<file path="config.mk">
export PLATFORM = asap7
export DESIGN_NAME = console_tx_arbiter
export DESIGN_NICKNAME = d
export VERILOG_FILES = /design/src/rtl/console_pkg.sv /design/src/rtl/rr_arbiter.sv /design/src/rtl/console_tx_arbiter.sv
export SDC_FILE = /design/constraint.sdc
export NUM_CORES = 1
export LEC_CHECK = 0
export CAP_MARGIN = 0
export CORE_MARGIN = 1
export CORE_UTILIZATION = 65
export CORNER = TC
export CTS_BUF_LIST = BUFx8_ASAP7_75t_R
export CTS_CLUSTER_DIAMETER = 40
export DETAILED_ROUTE_END_ITERATION = 10
export DONT_BUFFER_PORTS = 1
export GPL_ROUTABILITY_DRIVEN = 1
export PLACE_DENSITY = 0.81
export SLEW_MARGIN = 25
export SYNTH_ARGS = -nofsm -noshare
export SYNTH_HDL_FRONTEND = slang
export SYNTH_HIERARCHICAL = 1
export SYNTH_MINIMUM_KEEP_SIZE = 0
export SYNTH_SLANG_ARGS = --single-unit
</file>
<file path="constraint.sdc">
# times in ps, capacitances in fF
create_clock -name clk -period 890 [get_ports clk]
set_input_delay 89 -clock clk [delete_from_list [all_inputs] [get_ports clk]]
set_output_delay 89 -clock clk [all_outputs]
set_load 2 [all_outputs]
</file>
<file path="src/rtl/console_pkg.sv">
// rtl/console_pkg.sv - shared console encodings and defaults for the TX arbiter and DMA path
package console_pkg;

    typedef enum logic [1:0] {
        ST_IDLE   = 2'd0,
        ST_HEADER = 2'd1,
        ST_BURST  = 2'd2
    } tx_state_e;

    localparam logic [7:0] HEADER_TAG = 8'h80;

    localparam int DEF_NUM_REQ      = 3;
    localparam int DEF_MAX_BURST    = 64;
    localparam int DEF_IDLE_TIMEOUT = 16;

endpackage

</file>
<file path="src/rtl/rr_arbiter.sv">
// rtl/rr_arbiter.sv - combinational round-robin pick starting one past the last grant
module rr_arbiter #(
    parameter int NUM_REQ = 3,
    parameter int IDXW    = $clog2(NUM_REQ)
) (
    input  logic [NUM_REQ-1:0] req_i,
    input  logic [IDXW-1:0]    last_i,
    output logic [NUM_REQ-1:0] gnt_o,
    output logic [IDXW-1:0]    idx_o,
    output logic               valid_o
);

    int cand;

    always_comb begin
        gnt_o   = '0;
        idx_o   = '0;
        valid_o = 1'b0;
        cand    = 0;
        // Walk offsets 1..NUM_REQ so the previous owner is considered last.
        for (int k = 1; k <= NUM_REQ; k++) begin
            cand = int'(last_i) + k;
            if (cand >= NUM_REQ) begin
                cand = cand - NUM_REQ;
            end
            for (int i = 0; i < NUM_REQ; i++) begin
                if (!valid_o && (i == cand) && req_i[i]) begin
                    valid_o  = 1'b1;
                    gnt_o[i] = 1'b1;
                    idx_o    = IDXW'(i);
                end
            end
        end
    end

endmodule

</file>
<file path="src/rtl/console_tx_arbiter.sv">
// rtl/console_tx_arbiter.sv - merges requester byte streams into one console stream with per-burst headers
module console_tx_arbiter
    import console_pkg::*;
#(
    parameter int NUM_REQ      = DEF_NUM_REQ,
    parameter int MAX_BURST    = DEF_MAX_BURST,
    parameter int IDLE_TIMEOUT = DEF_IDLE_TIMEOUT
) (
    input  logic                   clk,
    input  logic                   rst_n,
    input  logic                   en,
    input  logic [NUM_REQ-1:0]     in_valid,
    input  logic [8*NUM_REQ-1:0]   in_data,
    input  logic [NUM_REQ-1:0]     in_last,
    output logic [NUM_REQ-1:0]     in_ready,
    output logic                   out_valid,
    output logic [7:0]             out_data,
    input  logic                   out_ready,
    output logic [NUM_REQ-1:0]     grant,
    output logic                   busy,
    output logic [31:0]            bytes_sent
);

    localparam int IDXW = $clog2(NUM_REQ);

    tx_state_e          state_q, state_d;
    logic [NUM_REQ-1:0] grant_q, grant_d;
    logic [IDXW-1:0]    gidx_q, gidx_d;
    logic [IDXW-1:0]    last_q, last_d;
    logic               out_valid_q, out_valid_d;
    logic [7:0]         out_data_q, out_data_d;
    logic [7:0]         pcnt_q, pcnt_d;
    logic [7:0]         tcnt_q, tcnt_d;
    logic [31:0]        bytes_q;

    logic [NUM_REQ-1:0] rr_gnt;
    logic [IDXW-1:0]    rr_idx;
    logic               rr_valid;

    logic               out_fire;
    logic               out_free;
    logic               g_valid;
    logic               g_last;
    logic [7:0]         g_data;

    rr_arbiter #(
        .NUM_REQ (NUM_REQ),
        .IDXW    (IDXW)
    ) u_rr (
        .req_i   (in_valid),
        .last_i  (last_q),
        .gnt_o   (rr_gnt),
        .idx_o   (rr_idx),
        .valid_o (rr_valid)
    );

    assign out_fire = out_valid_q && out_ready;
    assign out_free = !out_valid_q || out_ready;
    assign g_valid  = |(in_valid & grant_q);
    assign g_last   = |(in_last & grant_q);

    always_comb begin
        g_data = '0;
        for (int i = 0; i < NUM_REQ; i++) begin
            if (grant_q[i]) begin
                g_data = g_data | in_data[8*i +: 8];
            end
        end
    end

    always_comb begin
        state_d     = state_q;
        grant_d     = grant_q;
        gidx_d      = gidx_q;
        last_d      = last_q;
        out_valid_d = out_valid_q && !out_ready;
        out_data_d  = out_data_q;
        pcnt_d      = pcnt_q;
        tcnt_d      = tcnt_q;
        in_ready    = '0;

        case (state_q)
            ST_IDLE: begin
                if (en && rr_valid) begin
                    grant_d = rr_gnt;
                    gidx_d  = rr_idx;
                    last_d  = rr_idx;
                    state_d = ST_HEADER;
                end
            end
            ST_HEADER: begin
                if (out_free) begin
                    out_valid_d = 1'b1;
                    out_data_d  = HEADER_TAG | 8'(gidx_q);
                    pcnt_d      = '0;
                    tcnt_d      = '0;
                    state_d     = ST_BURST;
                end
            end
            ST_BURST: begin
                in_ready = grant_q & {NUM_REQ{out_free}};
                if (g_valid) begin
                    // A stalled-but-valid requester is not idle, so the timeout restarts.
                    tcnt_d = '0;
                    if (out_free) begin
                        out_valid_d = 1'b1;
                        out_data_d  = g_data;
                        pcnt_d      = pcnt_q + 8'd1;
                        if (g_last || (pcnt_q + 8'd1 == 8'(MAX_BURST))) begin
                            state_d = ST_IDLE;
                            grant_d = '0;
                        end
                    end
                end else begin
                    tcnt_d = tcnt_q + 8'd1;
                    if (tcnt_q + 8'd1 == 8'(IDLE_TIMEOUT)) begin
                        state_d = ST_IDLE;
                        grant_d = '0;
                    end
                end
            end
            default: begin
                state_d = ST_IDLE;
                grant_d = '0;
            end
        endcase
    end

    always_ff @(posedge clk) begin
        if (!rst_n) begin
            state_q     <= ST_IDLE;
            grant_q     <= '0;
            gidx_q      <= '0;
            last_q      <= IDXW'(NUM_REQ - 1);
            out_valid_q <= 1'b0;
            out_data_q  <= '0;
            pcnt_q      <= '0;
            tcnt_q      <= '0;
            bytes_q     <= '0;
        end else begin
            state_q     <= state_d;
            grant_q     <= grant_d;
            gidx_q      <= gidx_d;
            last_q      <= last_d;
            out_valid_q <= out_valid_d;
            out_data_q  <= out_data_d;
            pcnt_q      <= pcnt_d;
            tcnt_q      <= tcnt_d;
            bytes_q     <= bytes_q + {31'd0, out_fire};
        end
    end

    assign out_valid  = out_valid_q;
    assign out_data   = out_data_q;
    assign grant      = grant_q;
    assign busy       = (state_q != ST_IDLE);
    assign bytes_sent = bytes_q;

endmodule

</file>
==> impl_metrics.yaml, run 1 <==
power:
  vdd_drop_max_mv: 1.11
  p_seq_share_pct: 47.5
  switchingPower_uw: 52.0
  switching_share_pct: 25.9
  clkPwrFrac_pct: 36.8
  power.leakage_uw: 0.0457
  power.density_nw_per_um2: 3970
  pwr-share-comb_pct: 15.7
  p_int_uw: 149
clock_tree:
  clk_pin_slew_ps: 15
  cts_resized: 0
  clk_latency_ps: 52
  cts_hold_buf: 0
  cts_setup_buffers: 0
  ctsRootBufferMaster: "BUFx8"
  cts-htree-levels: 3
  cts.sinks: 65
  clk_path_buf_depth: 2
  cts_tree: "done"
  cts_buffers: 9
layout:
  diodes: 0
  nets: 413
  stdcell_count: 445
  final_cell_mix: "DFFHQNx1, INVx1, AND3x1, OR3x1, NAND2x1"
  area_growth_syn_to_layout_pct: 4.81
  n_fill_cell: 393
  final_common_cell: "DFFHQNx1"
  drive_above_1_share_pct: 21.4
  stdcell_area_um2: 50.5
yosys:
  synthFlopType: "DFFHQNx1"
  post-synth-top-area-cell: "DFFHQNx1"
  yosys-top-cells-area: "DFFHQNx1, AND3x1, OR3x1"
  syn_inst: 388
  ys_warn_count: 33
  synth_seq_cells: 65
  synthArstFlopShare_pct: 0
  synth_cell_types: 32
  yosysTopAreaCellShare_pct: 39.4
  ys_seq_area_share_pct: 39.4
  avgSynthCellArea_um2: 0.124
  synth_nets: 422
  synth_area_um2: 48.2
floorplanning:
  initial_core_util_pct: 67.4
  core_um2: 71.4
  fp.dieW_um: 10.6
  fp.dieH_um: 10.6
  io_pins: 82
  rows: 31
  die-area_um2: 113
timing:
  period_share_pct: 42.3
  relSlewSlack_pct: 61.8
  fmax_mhz: 2660
  setup_tns_ps: 0
  fin_ws_ps: 514
  maxSlewViolCount: 0
  setup-violations-final: 0
  period_minus_slack_ps: 376
  grt_setup_unrepaired: "no"
  tightest_slew_ps: 122
  hold_ws_ps: 39.7
  fin_skew_ps: 3.06
  finalHoldViolCount: 0
placement:
  dp_hpwl_um: 627
  post-place-ws_ps: 512
  dp.cells: 430
  place_congestion: 0.539
  place_area_um2: 48.3
  io_buffers: 0
route:
  dr.first_iter.drc_count: 143
  dr.pass1.iters: 4
  wl_m2_um: 308
  drc: 0
  route.vias.total: 3280
  wl_per_cell_um: 1.89
  dr_wl_m4_um: 97
  ant_nets: 0
  viasPerCell: 7.37
  wirelength_um: 842
  dr_wl_m3_um: 388
worst_hold_path:
  worst_hold_path_type: "in2reg"
status:
  status: "finished, final reports clean"
grt:
  grt_pass1_vias: 3064
  grt_max_degree: 57
  gr-total-overflow: 0
  track_usage_pct: 9.46
  grt_first_pass_wirelength_mm: 1.38
setup_path:
  required_ps: 930
  critPathKind: "reg2reg"
  critPathMaxStageDelay_ps: 77
  slowest_stage: "OR5x1"
  path_delay_family: "simple AND/OR/NAND/NOR gates"
  path_cells: "OR5x1 > OR4x1 > OR5x1 > OR4x1 > OAI21x1 > AND3x2"
  path_buf_inv: 0
  end_kind: "flip-flop"
  cp_max_fo: 10
  worst_ep_arrival_time_ps: 416
  start_kind: "flip-flop"
run:
  cap_violations: 0
==> cells in the mapped netlist (3+ instances only) <==
library cell / count
AOI21x1: 4
AND3x2: 3
OAI21x1: 13
INVx1: 59
XNOR2x1: 3
OR5x1: 10
AND4x1: 5
OR2x2: 10
AO21x1: 18
BUFx3: 3
AO222x2: 8
AND2x2: 24
BUFx2: 15
OA211x2: 7
OA21x2: 3
OR4x1: 12
AO221x1: 3
XNOR2x2: 9
AO32x1: 3
DFFHQNx1: 65
NOR2x1: 7
OR3x1: 34
NAND2x1: 25
AND3x1: 34
==> kinds of logic (layout without fill, tap and decap cells) <==
| logic type | after synthesis | in the layout | share of synthesized area [%] |
|---|---|---|---|
| and+or+nand+nor | 165 | 165 | 31.3 |
| buffers and inverters | 82 | 77 | 9.17 |
| DFF | 65 | 65 | 39.4 |
| AOI/OAI and AO/OA | 63 | 63 | 15.7 |
| xor gates and xnor gates | 13 | 13 | 4.42 |
==> sequential cells by signal, summed over array words and instances, names as in the netlist <==
| name | flops |
|---|---|
| state_q | 2 |
| gidx_q | 2 |
| out_data | 8 |
| out_valid | 1 |
| last_q | 1 |
| grant | 3 |
| bytes_sent | 32 |
| tcnt_q | 8 |
| pcnt_q | 8 |
==> layout make-up <==
type	instances	area (um2)	area share [%]
Clock inverter	4	0.233	0.462
Clock buffer	11	1.92	3.81
Sequential cell	65	19.0	37.6
Inverter	62	2.77	5.49
Multi-Input combinational cell	241	24.8	49.1
Tap cell	62	1.81	3.58
==> metal layers <==
metal	GRT usage [%]	part of all wire, %	up-vias
M7	0	0	-
M6	0	0	0
M5	3.85	5.6	0
M4	4.79	12	56
M3	17.9	46	181
M2	20.0	37	1735
M1	-	-	1308
==> metrics by stage <==
stage          power [uW]  utilization (%)
3_5_place_dp          129             67.7
3_3_place_gp          129             67.7
5_1_grt               206             70.7
4_1_cts               201             70.7
6_report              201             70.7
2_1_floorplan         129                -
==> final timing paths <==
kind,startpoint,end,slack (ps),cells past startpoint
worst max-delay path,bytes_sent[5]$_SDFF_PN0_,bytes_sent[28]$_SDFF_PN0_,514,6
worst min register to register,gidx_q[1]$_SDFFE_PN0P_,gidx_q[1]$_SDFFE_PN0P_,61,1
worst min-delay path,rst_n,last_q[1]$_SDFFE_PN1P_,40,1
worst max register to register,bytes_sent[5]$_SDFF_PN0_,bytes_sent[28]$_SDFF_PN0_,514,6
==> worst register-to-register path, stage delays in order, from the launching register on <==
cell	delay, ps
DFFHQNx1	71
OR5x1	51
OR4x1	42
OR5x1	77
OR4x1	73
OAI21x1	21
AND3x2	29
==> power by group through the flow <==
stage | Combinational (uW) | Clock [uW] | Sequential [uW]
floorplan | 31.2 | 0 | 97.7
global placement | 31.1 | 0 | 97.9
finish | 31.5 | 73.8 | 95.3
global route | 33.2 | 77.1 | 95.3
CTS | 31.5 | 74.2 | 95.3
detailed placement | 31.4 | 0 | 97.9
No activity file was read; power rests on OpenSTA's default activity.
==> run 2, diff against run 1 <==
==> constraint.sdc (replaced) <==
# times in ps, capacitances in fF
create_clock -name clk -period 370 [get_ports clk]
set_input_delay 37 -clock clk [delete_from_list [all_inputs] [get_ports clk]]
set_output_delay 37 -clock clk [all_outputs]
set_load 2 [all_outputs]
==> run 2 against run 1 <==
Global-route usage up 0.25 points. Final cell count up 3.8%. Sequential cell count unchanged. Worst hold slack worse by 38 ps. Utilization up 2.1 points. Die area unchanged. Worst setup slack worse by 510 ps. Critical path depth up 1. Routed wire length up 4.4%. Critical path type unchanged. Critical endpoint is now bytes_sent[20]$_SDFF_PN0_. Highest routed layer unchanged.
==> impl_metrics.yaml, run 2 (synthesized netlist as in run 1, its figures left out) <==
status:
  status: "finished, final reports clean"
setup_path:
  cp_max_fo: 7
  start_kind: "flip-flop"
  r2r_cells: 7
  required_ps: 411
  end_kind: "flip-flop"
  worst_ep_arrival_time_ps: 402
  critPathKind: "reg2reg"
layout:
  final_core_util_pct: 72.7
  largest_reg_flops: 32
  nets: 429
  stdcell_area_um2: 51.9
  area_growth_syn_to_layout_pct: 7.87
  drive_above_1_share_pct: 25.0
  diodes: 0
  final_common_cell: "DFFHQNx1"
  final_cell_mix: "DFFHQNx1, INVx1, AND3x1, OR3x1, NAND2x1"
  n_fill_cell: 368
power:
  p_int_uw: 356
  switchingPower_uw: 140
  pwr-share-comb_pct: 16.9
  switching_share_pct: 28.2
  clkPwrFrac_pct: 37.1
  power.leakage_uw: 0.0487
  power.density_nw_per_um2: 9550
  p_seq_share_pct: 46.0
  vdd_drop_max_mv: 2.87
route:
  drc: 0
  route.vias.total: 3411
  wirelength_um: 879
  dr.pass1.iters: 4
  wl_per_cell_um: 1.90
  wl_m2_um: 313
  dr.first_iter.drc_count: 113
  dr_wl_m4_um: 114
  highest_layer: "M5"
  viasPerCell: 7.38
  dr_wl_m3_um: 404
  ant_nets: 0
timing:
  relSlewSlack_pct: 45.2
  finalHoldViolCount: 0
  setup-violations-final: 0
  period_share_pct: 97.6
  period_minus_slack_ps: 361
  fmax_mhz: 2770
  setup_tns_ps: 0
  tightest_slew_ps: 175
  maxSlewViolCount: 0
  fin_ws_ps: 8.75
  grt_setup_unrepaired: "no"
  fin_skew_ps: 3.08
floorplanning:
  rows: 31
  initial_core_util_pct: 67.4
  die-area_um2: 113
  io_pins: 82
  core_um2: 71.4
  fp.dieH_um: 10.6
  fp.dieW_um: 10.6
placement:
  place_congestion: 0.546
  io_buffers: 0
  post-place-ws_ps: 8.77
  place_area_um2: 49.5
  dp_hpwl_um: 644
clock_tree:
  cts_resized: 0
  ctsRootBufferMaster: "BUFx8"
  cts_buffers: 9
  cts.sinks: 65
  clk_pin_slew_ps: 15
  clk_path_buf_depth: 2
  cts-htree-levels: 3
  cts_tree: "done"
  clk_latency_ps: 53
grt:
  grt_pass1_vias: 3110
  gr-total-overflow: 0
  grt_max_degree: 50
  grt_first_pass_wirelength_mm: 1.41
  track_usage_pct: 9.71
worst_hold_path:
  worst_hold_path_type: "in2reg"
  hold_depth: 2
run:
  cap_violations: 0
-- run 2: area by class of cell --
class / count / area (um2) / area share [%]
clock buffer: 10 / 1.75 / 3.37
clock inverter: 6 / 0.510 / 0.982
inverter: 62 / 2.77 / 5.33
tap: 62 / 1.81 / 3.48
sequential: 65 / 19.0 / 36.5
multi-input combinational: 241 / 24.8 / 47.7
timing repair buffer: 16 / 1.37 / 2.64
-- run 2: final timing paths --
check | start | endpoint | slack (ps)
worst max-delay path | bytes_sent[9]$_SDFF_PN0_ | bytes_sent[20]$_SDFF_PN0_ | 9
worst min-delay path | out_ready | state_q[0]$_SDFFE_PN0P_ | 1
worst max register to register | bytes_sent[9]$_SDFF_PN0_ | bytes_sent[20]$_SDFF_PN0_ | 9
worst min register to register | gidx_q[1]$_SDFFE_PN0P_ | gidx_q[1]$_SDFFE_PN0P_ | 62
-- run 2: worst max-delay path: stages (launching register included) --
cell      delay, ps
DFFHQNx1         53
OR5x1            53
OR4x1            43
OR5x1            69
BUFx3            33
OR5x1            48
XNOR2x2          30
AND2x2           19
-- run 2: metrics by stage --
step                instances  power (uW)  hold slack, ps
floorplan                 388         310            54.6
global placement          444         314            38.9
detailed placement        444         315            40.1
CTS                       462         497           0.766
global route              462         507            1.39
finish                    462         496            1.49
-- run 2: per-layer routing --
metal | up-vias | GRT usage, %
M1 | 1340 | -
M2 | 1785 | 20.4
M3 | 232 | 18.9
M4 | 54 | 5.04
M5 | 0 | 3.17
M6 | 0 | 0
M7 | - | 0
-- run 2: what timing repair did --
action / in CTS / in global routing
setup buffers: 0 / 0
hold buffers: 2 / 0
endpoints found under the hold margin: 49 / 0
-- run 2: power groups by stage --
stage | clock (uW) | sequential [uW] | combinational (uW)
finish | 184 | 228 | 83.9
global route | 191 | 228 | 87.7
CTS | 185 | 228 | 83.4
detailed placement | 0 | 235 | 80.4
global placement | 0 | 235 | 79.5
floorplan | 0 | 235 | 74.9
